## src/rtl/mux_scan_n_to_1_pkg.sv

```systemverilog
// Shared definitions for the scanning N-to-1 multiplexer.
// Optional feature macro used by this block: MUX_SCAN_WRAP_PULSE_EN.
package mux_pkg;

    typedef enum logic {
        MODE_MANUAL = 1'b0,
        MODE_SCAN   = 1'b1
    } mode_e;

    // $clog2 clamped to at least one bit so single-entry corners still elaborate
    function automatic int unsigned clog2_min1(input int unsigned n);
        return (n <= 2) ? 1 : $clog2(n);
    endfunction

endpackage

```

## src/rtl/mux_scan_ctr.sv

```systemverilog
// Scan channel/dwell counter for mux_scan_n_to_1.
// With MUX_SCAN_WRAP_PULSE_EN defined, also produces the one-cycle scan_wrap pulse.
module mux_scan_ctr
    import mux_pkg::*;
#(
    parameter int unsigned N_CH  = 8,
    parameter int unsigned DWELL = 4,
    parameter int unsigned SW    = 3
) (
    input  logic          clk,
    input  logic          rst_n,
    input  logic          scan_on,
    input  logic          entry,
    input  logic [SW-1:0] start_idx,
    output logic [SW-1:0] idx_cur
`ifdef MUX_SCAN_WRAP_PULSE_EN
    ,
    output logic          scan_wrap
`endif
);

    localparam int unsigned DW = clog2_min1(DWELL);
    localparam logic [DW-1:0] DLAST = DW'(DWELL - 1);
    localparam logic [SW-1:0] ILAST = SW'(N_CH - 1);

    logic [SW-1:0] idx;
    logic [DW-1:0] dcnt;
    logic [DW-1:0] dcnt_cur;

    // The entry edge is itself the first dwell cycle: it uses the reloaded
    // index and a zero dwell count, then steps exactly like any other edge.
    always_comb begin
        idx_cur  = entry ? start_idx : idx;
        dcnt_cur = entry ? '0 : dcnt;
    end

    // Advance dwell count and channel index on enabled scan edges only
    always_ff @(posedge clk) begin
        if (!rst_n) begin
            idx  <= '0;
            dcnt <= '0;
        end else if (scan_on) begin
            if (dcnt_cur == DLAST) begin
                dcnt <= '0;
                idx  <= (idx_cur == ILAST) ? '0 : idx_cur + 1'b1;
            end else begin
                dcnt <= dcnt_cur + 1'b1;
                idx  <= idx_cur;
            end
        end
    end

`ifdef MUX_SCAN_WRAP_PULSE_EN
    // Pulse alongside the first output cycle of channel 0 reached by wrapping
    always_ff @(posedge clk) begin
        if (!rst_n) begin
            scan_wrap <= 1'b0;
        end else begin
            scan_wrap <= scan_on && !entry && (idx == '0) && (dcnt == '0);
        end
    end
`endif

endmodule

```

## src/rtl/mux_scan_n_to_1.sv

```systemverilog
// Registered N-to-1 multiplexer with manual select and timed channel scan.
// Optional feature macro: MUX_SCAN_WRAP_PULSE_EN (adds scan_wrap output).
module mux_scan_n_to_1
    import mux_pkg::*;
#(
    parameter  int unsigned N_CH  = 8,
    parameter  int unsigned W     = 8,
    parameter  int unsigned DWELL = 4,
    localparam int unsigned SW    = clog2_min1(N_CH)
) (
    input  logic            clk,
    input  logic            rst_n,
    input  logic [N_CH*W-1:0] X,
    input  logic [SW-1:0]   S,
    input  logic            mode,
    input  logic            en,
    output logic [W-1:0]    Y,
    output logic            Y_valid,
    output logic [SW-1:0]   ch_out
`ifdef MUX_SCAN_WRAP_PULSE_EN
    ,
    output logic            scan_wrap
`endif
);

    localparam logic [SW:0] NCH_L = (SW + 1)'(N_CH);

    mode_e         mode_q;
    mode_e         mode_d;
    logic          scan_on;
    logic          entry;
    logic [SW-1:0] start_idx;
    logic [SW-1:0] scan_idx;
    logic [SW-1:0] sel;
    logic          sel_legal;
    logic [W-1:0]  ch_data [2**SW];

    // Mode state register; en=0 holds it
    always_ff @(posedge clk) begin
        if (!rst_n) begin
            mode_q <= MODE_MANUAL;
        end else begin
            mode_q <= mode_d;
        end
    end

    // Next mode follows the mode input on enabled edges
    always_comb begin
        mode_d = mode_q;
        if (en) begin
            mode_d = mode ? MODE_SCAN : MODE_MANUAL;
        end
    end

    // Scan control and channel selection for the current edge
    always_comb begin
        scan_on   = en && mode;
        entry     = scan_on && (mode_q == MODE_MANUAL);
        start_idx = ({1'b0, S} < NCH_L) ? S : '0;
        sel       = scan_on ? scan_idx : S;
        sel_legal = ({1'b0, sel} < NCH_L);
    end

    // Unpack channels; slots past N_CH read as zero
    always_comb begin
        for (int unsigned k = 0; k < 2**SW; k++) begin
            ch_data[k] = '0;
        end
        for (int unsigned k = 0; k < N_CH; k++) begin
            ch_data[k] = X[k*W +: W];
        end
    end

    mux_scan_ctr #(
        .N_CH  (N_CH),
        .DWELL (DWELL),
        .SW    (SW)
    ) u_ctr (
        .clk       (clk),
        .rst_n     (rst_n),
        .scan_on   (scan_on),
        .entry     (entry),
        .start_idx (start_idx),
        .idx_cur   (scan_idx)
`ifdef MUX_SCAN_WRAP_PULSE_EN
        ,
        .scan_wrap (scan_wrap)
`endif
    );

    // Registered output slice; illegal selects yield zero and no valid
    always_ff @(posedge clk) begin
        if (!rst_n) begin
            Y       <= '0;
            Y_valid <= 1'b0;
            ch_out  <= '0;
        end else if (en) begin
            Y       <= sel_legal ? ch_data[sel] : '0;
            Y_valid <= sel_legal;
            ch_out  <= sel;
        end else begin
            Y_valid <= 1'b0;
        end
    end

endmodule
```

## config.mk

```make
export PLATFORM = ihp-sg13g2
export DESIGN_NAME = mux_scan_n_to_1
export DESIGN_NICKNAME = d
export VERILOG_FILES = /design/src/rtl/mux_scan_n_to_1_pkg.sv /design/src/rtl/mux_scan_ctr.sv /design/src/rtl/mux_scan_n_to_1.sv
export SDC_FILE = /design/constraint.sdc
export NUM_CORES = 1
export LEC_CHECK = 0
export CORE_MARGIN = 25
export CORE_UTILIZATION = 30
export DETAILED_ROUTE_END_ITERATION = 6
export DONT_BUFFER_PORTS = 1
export GPL_TIMING_DRIVEN = 0
export PLACE_DENSITY_LB_ADDON = 0.3
export SLEW_MARGIN = 0
export SYNTH_ARGS = -nofsm -noshare
export SYNTH_HDL_FRONTEND = slang
export SYNTH_SLANG_ARGS = --single-unit
export TNS_END_PERCENT = 20
```

## constraint.sdc

```tcl
create_clock -name clk -period 1.4 [get_ports clk]
set_input_delay 0.42 -clock clk [delete_from_list [all_inputs] [get_ports clk]]
set_output_delay 0.42 -clock clk [all_outputs]
set_load 0.02 [all_outputs]
```

==> reports/metrics.csv, run 1 <==
stage;metric;value;unit
route;drt via density;6.48;
critical_path;number of cells on the critical path;10;
timing;endpoints failing hold;0;
critical_path;Reg2Reg Setup Slack;70;ps
logic_synthesis;Synth cell types;26;
critical_path;CP endpoint kind;flop;
placed_design;GPL Wtd Cong;0.534;
logic_synthesis;Mapped Cells;215;
timing;Slew HR;89.2;%
timing;TNS Setup;0;ps
critical_path;CP Launch Type;input port;
flow_run;Max Cap Viol;0;
critical_path;CP dominant cell by count;buf_4;
critical_path;critical-path cell list;nand3_1 -> buf_4 -> buf_16 -> mux2_1 -> buf_8 -> buf_4 -> buf_4 -> a21oi_1 -> o21ai_1 -> a21oi_1;
route;WL Metal2;4740;um
route;Routed Wire Length;8990;um
logic_synthesis;cell with the most instances after synthesis;mux2_1;
cts;clock buffer depth;2;
worst_hold_path;worst hold start;rst_n;
power_and_ir_drop;Pleak;0.416;uW
cts;CTS tree;done;
timing;fin crit share;96.7;%
logic_synthesis;Post-Synthesis Cell Area;3200;um2
route;WL/cell;35.4;um
cts;TritonCTS Sinks;18;
logic_synthesis;synth cell count leaders;mux2_1 (41), o21ai_1 (27), a21oi_1 (26);
worst_hold_path;end of the worst hold path;ch_out[0];
floorplanning;# rows;26;
critical_path;CP delay by family, top;buffers and inverters;
global_routing;global-route wire length before repair;12500;um
cts;Worst-path clk slew;40;ps
route;DRT Pass-1 Iters;4;
power_and_ir_drop;Internal Power;1020;uW
logic_synthesis;post-synthesis register bit count;18;
power_and_ir_drop;clock share of power;20.2;%
power_and_ir_drop;Comb pwr share;20.9;%
critical_path;CP max stage delay;150;ps
critical_path;Register-to-Register Path Depth;10;
timing;RSZ-0062 raised after global routing;no;
critical_path;buffers plus inverters on the worst setup path;5;
worst_hold_path;hold path depth;2;
timing;minimum clock period;1350;ps
floorplanning;chip width;153;um
timing;Final Skew;7.54;ps
placed_design;HPWL Detailed;7590;um
route;WL Metal4;168;um
critical_path;Critical Path AT;1420;ps
floorplanning;number of I/O pins;83;
timing;Setup-failing EPs final;0;
worst_hold_path;worst min path class;in -> reg;
final_layout;nets;325;
logic_synthesis;YS warnings;1;
global_routing;GRT Residual Overflow;0;
floorplanning;Die Height;153;um
critical_path;slowest cell on the critical path;mux2_1;
global_routing;number of global-route vias before repair;1710;
route;DRC;0;
critical_path;Critical R2R Capture;Y[5];
placed_design;number of port buffers;0;
floorplanning;Well Taps;0;
floorplanning;core area;10100;um2
cts;root buf cell;buf_4;
route;antenna viol nets, final;0;
logic_synthesis;post-synthesis sequential area ratio;27.6;%
timing;Max Fclk;0.738;GHz
final_layout;area grow syn2layout;15.6;%
critical_path;CP Data Required Time;1470;ps
route;Iteration-0 DRC Markers;79;
outcome;status;completed;
final_layout;share of post-route cells with drive strength above 1;11.0;%
cts;hold bufs inserted after CTS;0;
floorplanning;die area;23500;um2
logic_synthesis;Synth top area share;27.6;%
power_and_ir_drop;pwr dens;353;nW/um2
timing;max-fanout violation count;0;
logic_synthesis;leading area contributor after synthesis;dfrbpq_1;
critical_path;Reg-to-Reg Start;mode_q;
logic_synthesis;syn_area_per_cell;14.9;um2
route;via count;1645;
power_and_ir_drop;Peak supply drop;2420;uV
power_and_ir_drop;sw power;282;uW
global_routing;initial antenna violation count;0;
cts;CTS Buf Count;5;
power_and_ir_drop;Seq pwr share;58.9;%
final_layout;final std cells w/o fill;254;
critical_path;worst-path fanout max;8;
cts;htree depth;2;
critical_path;crit path kind;in -> reg;
global_routing;largest net degree at the start of global routing;9;
timing;Max Slew Vio Count;0;
logic_synthesis;main area contributors after synthesis;dfrbpq_1 (28%), mux2_1 (23%), o21ai_1 (7.7%);
power_and_ir_drop;Sw Ratio;21.6;%
final_layout;diode count;0;
cts;clock latency on the worst-skew pair;190;ps
floorplanning;Initial Util;31.7;%
global_routing;GRT Util Overall;4.92;%
logic_synthesis;ys flop type;dfrbpq_1;
placed_design;placed insts;246;
route;routed wire length on Metal3;4090;um
timing;Slew @ Worst Pin;272;ps
repair_timing:
item,in CTS,in global routing
resized for setup,20,11
setup endpoints to repair,10,5
pin swaps,1,4
setup buffers,1,0
cloned,0,0
worst max path at each step:
stage / startpoint / to / slack [ps]
6_report: mode / Y[5] / 50
3_5_place_dp: S[1] / Y[5] / -550
3_3_place_gp: mode / Y[1] / -150
2_1_floorplan: mode / Y[1] / 30
5_1_grt: u_ctr.idx[1] / Y[5] / 5
4_1_cts: mode / Y[5] / -0.3
cells by family (layout without fill, tap and decap cells):
logic type / count (synthesis) / count (layout) / share of synthesized area (%)
simple gates: 58 / 58 / 15.8
buf+inv: 20 / 42 / 5.56
mux: 46 / 46 / 28.6
compound gates: 72 / 72 / 22.2
flops: 18 / 18 / 27.6
other cells: 1 / 18 / 0.227
routing by layer:
layer | track usage [%] | share of wire [%]
Metal5 | 0 | 0
Metal4 | 0 | 1.9
Metal3 | 8.32 | 45
Metal2 | 11.7 | 53
flip-flops by register name (all words and copies together), names as in the netlist:
name        count
u_ctr.dcnt      2
Y               8
u_ctr.idx       3
ch_out          3
mode_q          1
Y_valid         1
worst reg2reg max path, stage by stage (launching register included):
cell	delay, ps
dfrbpq_2	200
nand3_1	80
buf_4	110
buf_16	90
mux2_1	150
buf_8	90
buf_4	100
buf_4	110
a21oi_1	70
o21ai_1	120
a21oi_1	80
layout make-up:
type                            count  area (um2)
Multi-Input combinational cell    176        2140
Sequential cell                    18         884
Clock buffer                        5        72.6
Clock inverter                      2        10.9
Inverter                            5        27.2
Tie cell                           18         131
Timing Repair Buffer               15         263
Buffer                             15         172
Fill cell                         666        6390
power groups by stage:
stage | clock, uW | sequential [uW] | combinational (uW)
finish | 264 | 768 | 273
global route | 289 | 773 | 297
CTS | 271 | 770 | 260
detailed placement | 0 | 778 | 245
global placement | 0 | 778 | 234
floorplan | 0 | 768 | 198
cells in the final DEF, fill, tap and decap left out, drive strengths merged, types with 5 or more instances in the layout:
cell type,count
a21o,5
a21oi,26
a22oi,10
and2,5
buf,35
dfrbpq,18
inv,7
mux2,42
nand2,9
nand2b,8
nor2,15
nor2b,5
nor3,6
o21ai,27
tiehi,18
per-stage QoR:
step	area, um2	setup WS [ps]	utilization (%)	power [uW]	hold slack [ps]
5_1_grt	3700	4.54	36.7	1360	310
3_3_place_gp	3320	-149	32.9	1010	323
6_report	3700	45.8	36.7	1310	321
4_1_cts	3600	-0.260	35.7	1300	314
3_5_place_dp	3430	-549	33.9	1020	329
2_1_floorplan	3320	26.0	-	966	301
(Power assumes the default switching activity.)
==> inputs of run 2 (changes only) <==
--- a/config.mk
+++ b/config.mk
@@ -5,11 +5,10 @@
 export SDC_FILE = /design/constraint.sdc
 export NUM_CORES = 1
 export LEC_CHECK = 0
-export CORE_MARGIN = 25
 export CORE_UTILIZATION = 30
 export DETAILED_ROUTE_END_ITERATION = 6
 export DONT_BUFFER_PORTS = 1
-export GPL_TIMING_DRIVEN = 0
+export GPL_TIMING_DRIVEN = 1
 export PLACE_DENSITY_LB_ADDON = 0.3
 export SLEW_MARGIN = 0
 export SYNTH_ARGS = -nofsm -noshare
==> constraint.sdc (replaced) <==
create_clock -name clk -period 1.17 [get_ports clk]
set_input_delay 0.351 -clock clk [delete_from_list [all_inputs] [get_ports clk]]
set_output_delay 0.351 -clock clk [all_outputs]
set_load 0.02 [all_outputs]
==> reports/metrics.csv, run 2 (synthesis results as in run 1) <==
stage;metric;value;unit;change
outcome;status;completed;;unchanged
critical_path;worst-path fanout max;8;;unchanged
floorplanning;Well Taps;0;;unchanged
timing;fin crit share;97.7;%;
global_routing;initial antenna violation count;0;;unchanged
cts;CTS tree;done;;unchanged
final_layout;final core occ;35.3;%;was 36.7%
final_layout;most common cell after layout, fill and taps aside;mux2_1;;unchanged
cts;clock latency on the worst-skew pair;190;ps;about the same
final_layout;share of post-route cells with drive strength above 1;9.56;%;was 11.0%
floorplanning;Initial Util;31.7;%;unchanged
final_layout;biggest regs;Y (8), ch_out (3), u_ctr.idx (3);;unchanged
cts;CTS Buf Count;5;;unchanged
floorplanning;die area;19100;um2;was 23500 um2
route;antenna viol nets, final;0;;unchanged
final_layout;diode count;0;;unchanged
route;DRC;0;;unchanged
cts;root buf cell;buf_4;;unchanged
floorplanning;chip width;138;um;was 153 um
route;Routed Wire Length;7830;um;was 8990 um
cts;htree depth;2;;unchanged
final_layout;nets;322;;was 325
power_and_ir_drop;pwr dens;427;nW/um2;was 353 nW/um2
timing;Slew @ Worst Pin;176;ps;was 272 ps
worst_hold_path;hold path depth;2;;unchanged
route;via count;1591;;was 1645
critical_path;crit path launch;mode_q;;was mode
floorplanning;core area;10100;um2;unchanged
timing;Max Fclk;0.875;GHz;
timing;Fin Hold WS;253;ps;was 321 ps
critical_path;CP endpoint kind;flop;;unchanged
power_and_ir_drop;Peak supply drop;7070;uV;was 2420 uV
floorplanning;number of I/O pins;83;;unchanged
global_routing;global-route wire length before repair;11800;um;was 12500 um
route;Iteration-0 DRC Markers;95;;was 79
final_layout;most frequent cells in the layout;mux2_1 (40), o21ai_1 (27), a21oi_1 (26), tiehi (18), dfrbpq_1 (17);;was mux2_1 (41), o21ai_1 (27), a21oi_1 (26), tiehi (18), dfrbpq_1 (17)
timing;max-fanout violation count;0;;unchanged
route;WL/cell;31.2;um;was 35.4 um
timing;minimum clock period;1140;ps;
worst_hold_path;worst hold start;rst_n;;unchanged
route;DRT Pass-1 Iters;4;;unchanged
placed_design;number of port buffers;0;;unchanged
final_layout;Most flops, register;Y;;unchanged
floorplanning;Die Height;138;um;was 153 um
cts;clock buffer depth;2;;unchanged
global_routing;number of global-route vias before repair;1711;;was 1710
global_routing;largest net degree at the start of global routing;28;;was 9
timing;endpoints failing hold;0;;unchanged
critical_path;CP Data Required Time;1230;ps;was 1470 ps
timing;Final Skew;4.01;ps;was 7.54 ps
critical_path;Register-to-Register Path Depth;7;;was 10
critical_path;Reg-to-Reg Start;mode_q;;unchanged
placed_design;HPWL Detailed;6620;um;was 7590 um
global_routing;GRT Util Overall;5.59;%;was 4.92%
power_and_ir_drop;Pleak;0.417;uW;was 0.416 uW
timing;Setup-failing EPs final;0;;unchanged
floorplanning;# rows;26;;unchanged
cts;TritonCTS Sinks;18;;unchanged
timing;TNS Setup;0;ps;unchanged
timing;Max Slew Vio Count;0;;unchanged
placed_design;GPL Wtd Cong;0.512;;was 0.534
critical_path;CP Launch Type;flop;;was input port
flow_run;Max Cap Viol;0;;unchanged
critical_path;crit path kind;reg -> reg;;was in -> reg
critical_path;Critical Path AT;1210;ps;was 1420 ps
global_routing;GRT Residual Overflow;0;;unchanged
route;drt via density;6.34;;was 6.48
final_layout;max reg flops;8;;unchanged
worst_hold_path;worst min path class;in -> reg;;unchanged
final_layout;area grow syn2layout;11.5;%;was 15.6%
timing;RSZ-0062 raised after global routing;yes;;was no
cts;Worst-path clk slew;40;ps;about the same
timing;Slew HR;93.0;%;was 89.2%
[run 2: cell types whose count changed in the layout (fill, tap and decap cells not counted), sizes merged]
cell	delta
buf	-3
[run 2: layer usage]
metal	vias up	GRT usage (%)	routed length (um)
Metal3	20	8.78	3420
Metal4	0	0	77
Metal5	-	0	0
Metal1	862	-	-
Metal2	709	14.3	4340
[run 2: layout make-up]
| cell class | instances | area (um2) |
|---|---|---|
| Inverter | 5 | 27.2 |
| Sequential cell | 18 | 884 |
| Timing Repair Buffer | 27 | 296 |
| Clock inverter | 2 | 10.9 |
| Tie cell | 18 | 131 |
| Clock buffer | 5 | 72.6 |
| Fill cell | 695 | 6530 |
| Multi-Input combinational cell | 176 | 2150 |
[run 2: where the power goes]
group          internal (uW)  switching [uW]
Combinational            165             128
Clock                    162             148
Sequential               881            36.5
[run 2: path summary, 6_finish.rpt]
path	end	slack, ps
min reg2reg	u_ctr.dcnt[1]	330
min	ch_out[0]	250
max reg2reg	Y[1]	30
max	Y[1]	30
[run 2: what timing repair did]
action / CTS / global route
resized for setup: 3 / 6
hold buffers: 0 / 0
pin swaps: 1 / 12
hold endpoints to repair: 0 / 0
setup buffers: 3 / 1
setup endpoints to repair: 8 / 8
[run 2: per-stage QoR]
step	setup slack [ps]	std cells	cell area, um2	total power [uW]
CTS	6.27	250	3540	1530
finish	26.6	251	3570	1520
floorplan	-125	232	3330	1160
global route	-47.5	251	3570	1590
global placement	-278	240	3400	1210
detailed placement	-279	240	3400	1210
[run 2: critical path, stage by stage, from the launching register on]
cell and delay [ps]:
dfrbpq_2 190, nand3_1 80, buf_4 110, mux2_2 200, buf_8 110, mux2_1 160, a22oi_1 100, a21oi_1 80
==> inputs of run 3 (changes only) <==
--- a/config.mk
+++ b/config.mk
@@ -5,6 +5,9 @@
 export SDC_FILE = /design/constraint.sdc
 export NUM_CORES = 1
 export LEC_CHECK = 0
+export CELL_PAD_IN_SITES_DETAIL_PLACEMENT = 1
+export CELL_PAD_IN_SITES_GLOBAL_PLACEMENT = 1
+export CORE_MARGIN = 20
 export CORE_UTILIZATION = 30
 export DETAILED_ROUTE_END_ITERATION = 6
 export DONT_BUFFER_PORTS = 1
==> constraint.sdc (replaced) <==
create_clock -name clk -period 1.17 [get_ports clk]
set_input_delay 0.351 -clock clk [delete_from_list [all_inputs] [get_ports clk]]
set_output_delay 0.351 -clock clk [all_outputs]
set_load 0.1 [all_outputs]
==> reports/metrics.csv, run 3 (synthesis results as in run 1) <==
stage;metric;value;unit;change
power_and_ir_drop;Internal Power;1220;uW;was 1210 uW
timing;endpoints failing hold;0;;unchanged
power_and_ir_drop;Sw Ratio;25.2;%;was 20.6%
global_routing;global-route wire length before repair;12700;um;was 11800 um
timing;Max Fclk;0.877;GHz;was 0.875 GHz
cts;clock buffer depth;2;;unchanged
critical_path;Reg-to-Reg Start;mode_q;;unchanged
final_layout;Most flops, register;Y;;unchanged
power_and_ir_drop;Pwr Total;1630;uW;was 1520 uW
floorplanning;chip width;143;um;was 138 um
critical_path;Critical Path AT;1210;ps;about the same
cts;CTS tree;done;;unchanged
final_layout;share of post-route cells with drive strength above 1;13.2;%;was 9.56%
route;Iteration-0 DRC Markers;97;;was 95
final_layout;biggest regs;Y (8), ch_out (3), u_ctr.idx (3);;unchanged
timing;minimum clock period;1140;ps;about the same
cts;Worst-path clk slew;40;ps;about the same
floorplanning;die area;20500;um2;was 19100 um2
cts;CTS Buf Count;5;;unchanged
critical_path;Register-to-Register Path Depth;7;;unchanged
final_layout;final std cells w/o fill;258;;was 251
power_and_ir_drop;Peak supply drop;3800;uV;was 7070 uV
critical_path;Reg2Reg Setup Slack;30;ps;about the same
route;DRT Pass-1 Iters;4;;unchanged
worst_hold_path;hold path depth;2;;unchanged
power_and_ir_drop;Seq pwr share;54.9;%;was 60.3%
worst_hold_path;worst hold start;rst_n;;unchanged
floorplanning;Initial Util;31.7;%;unchanged
global_routing;number of global-route vias before repair;1816;;was 1711
final_layout;area grow syn2layout;12.4;%;was 11.5%
floorplanning;Well Taps;0;;unchanged
power_and_ir_drop;pwr dens;452;nW/um2;was 427 nW/um2
worst_hold_path;worst min path class;in -> reg;;unchanged
power_and_ir_drop;Pleak;0.396;uW;was 0.417 uW
timing;Setup-failing EPs final;0;;unchanged
floorplanning;# rows;26;;unchanged
power_and_ir_drop;sw power;410;uW;was 313 uW
route;drt via density;6.41;;was 6.34
critical_path;CP Data Required Time;1240;ps;was 1230 ps
route;Routed Wire Length;8560;um;was 7830 um
final_layout;max reg flops;8;;unchanged
critical_path;crit path kind;reg -> reg;;unchanged
cts;hold bufs inserted after CTS;0;;unchanged
placed_design;placed insts;250;;was 240
cts;htree depth;2;;unchanged
cts;root buf cell;buf_4;;unchanged
timing;Max Slew Vio Count;0;;unchanged
global_routing;GRT Residual Overflow;0;;unchanged
critical_path;CP endpoint kind;flop;;unchanged
critical_path;worst-path fanout max;8;;unchanged
route;antenna viol nets, final;0;;unchanged
global_routing;largest net degree at the start of global routing;28;;unchanged
final_layout;most common cell after layout, fill and taps aside;mux2_1;;unchanged
global_routing;GRT Util Overall;5.75;%;was 5.59%
final_layout;FILL cells;754;;was 695
global_routing;initial antenna violation count;0;;unchanged
timing;Slew @ Worst Pin;230;ps;was 176 ps
final_layout;diode count;0;;unchanged
final_layout;most frequent cells in the layout;mux2_1 (40), o21ai_1 (27), a21oi_1 (26), buf_2 (20);;was mux2_1 (40), o21ai_1 (27), a21oi_1 (26), tiehi (18), dfrbpq_1 (17)
route;WL/cell;33.2;um;was 31.2 um
cts;TritonCTS Sinks;18;;unchanged
floorplanning;Die Height;143;um;was 138 um
critical_path;CP Launch Type;flop;;unchanged
route;via count;1655;;was 1591
timing;max-fanout violation count;0;;unchanged
timing;fin crit share;97.4;%;was 97.7%
placed_design;GPL Wtd Cong;0.543;;was 0.512
placed_design;HPWL Detailed;7090;um;was 6620 um
timing;RSZ-0062 raised after global routing;yes;;unchanged
flow_run;Max Cap Viol;0;;unchanged
timing;Final Skew;6.79;ps;was 4.01 ps
timing;Fin Hold WS;255;ps;was 253 ps
final_layout;final core occ;35.6;%;was 35.3%
power_and_ir_drop;Comb pwr share;25.8;%;was 19.3%
floorplanning;core area;10100;um2;unchanged
final_layout;nets;329;;was 322
critical_path;crit path launch;mode_q;;unchanged
placed_design;number of port buffers;0;;unchanged
power_and_ir_drop;clock share of power;19.3;%;was 20.4%
timing;Slew HR;90.8;%;was 93.0%
floorplanning;number of I/O pins;83;;unchanged
cts;clock latency on the worst-skew pair;190;ps;about the same
outcome;status;completed;;unchanged
route;DRC;0;;unchanged
-- run 3: timing repair --
| action | CTS | global route |
|---|---|---|
| pin swaps | 1 | 6 |
| gates resized for setup | 2 | 4 |
| endpoints found under the hold margin | 0 | 0 |
| cloned | 0 | 0 |
| setup buffers | 1 | 0 |
| setup endpoints to repair | 8 | 8 |
-- run 3: area by class of cell --
class	instances	area [um2]	area share [%]
inverter	5	27.2	0.756
clock buffer	5	72.6	2.02
sequential	18	882	24.5
multi-input combinational	176	2140	59.4
clock inverter	2	10.9	0.303
tie	18	131	3.63
timing repair buffer	34	339	9.43
-- run 3: final timing paths --
kind / end
worst max-delay path: Y[1]
worst min-delay path: ch_out[0]
worst max register to register: Y[1]
worst min register to register: u_ctr.dcnt[1]
-- run 3: worst max-delay path, cell delays in order (launching register included) --
cell	delay, ps
dfrbpq_1	190
nand3_1	80
buf_4	100
mux2_2	210
buf_8	120
mux2_1	170
a22oi_1	90
a21oi_1	70
-- run 3: per-stage QoR --
step / setup TNS [ps] / cell area, um2 / setup slack, ps
2_1_floorplan: -896 / 3330 / -125
6_report: 0 / 3600 / 30.0
3_5_place_dp: -1660 / 3490 / -219
5_1_grt: -301 / 3600 / -53.5
4_1_cts: 0 / 3590 / 14.9
3_3_place_gp: -1250 / 3490 / -163
-- run 3: power groups by stage --
| stage | sequential (uW) | combinational (uW) | clock, uW |
|---|---|---|---|
| finish | 892 | 420 | 314 |
| global route | 893 | 451 | 356 |
| CTS | 892 | 420 | 328 |
| detailed placement | 902 | 417 | 0 |
| global placement | 901 | 415 | 0 |
| floorplan | 1010 | 240 | 0 |
-- run 3: metal layers --
metal,wire (um),vias to the layer above,track usage [%]
Metal1,-,875,-
Metal2,4560,767,14.6
Metal3,3880,10,9.05
Metal4,84,3,0
Metal5,35,-,0
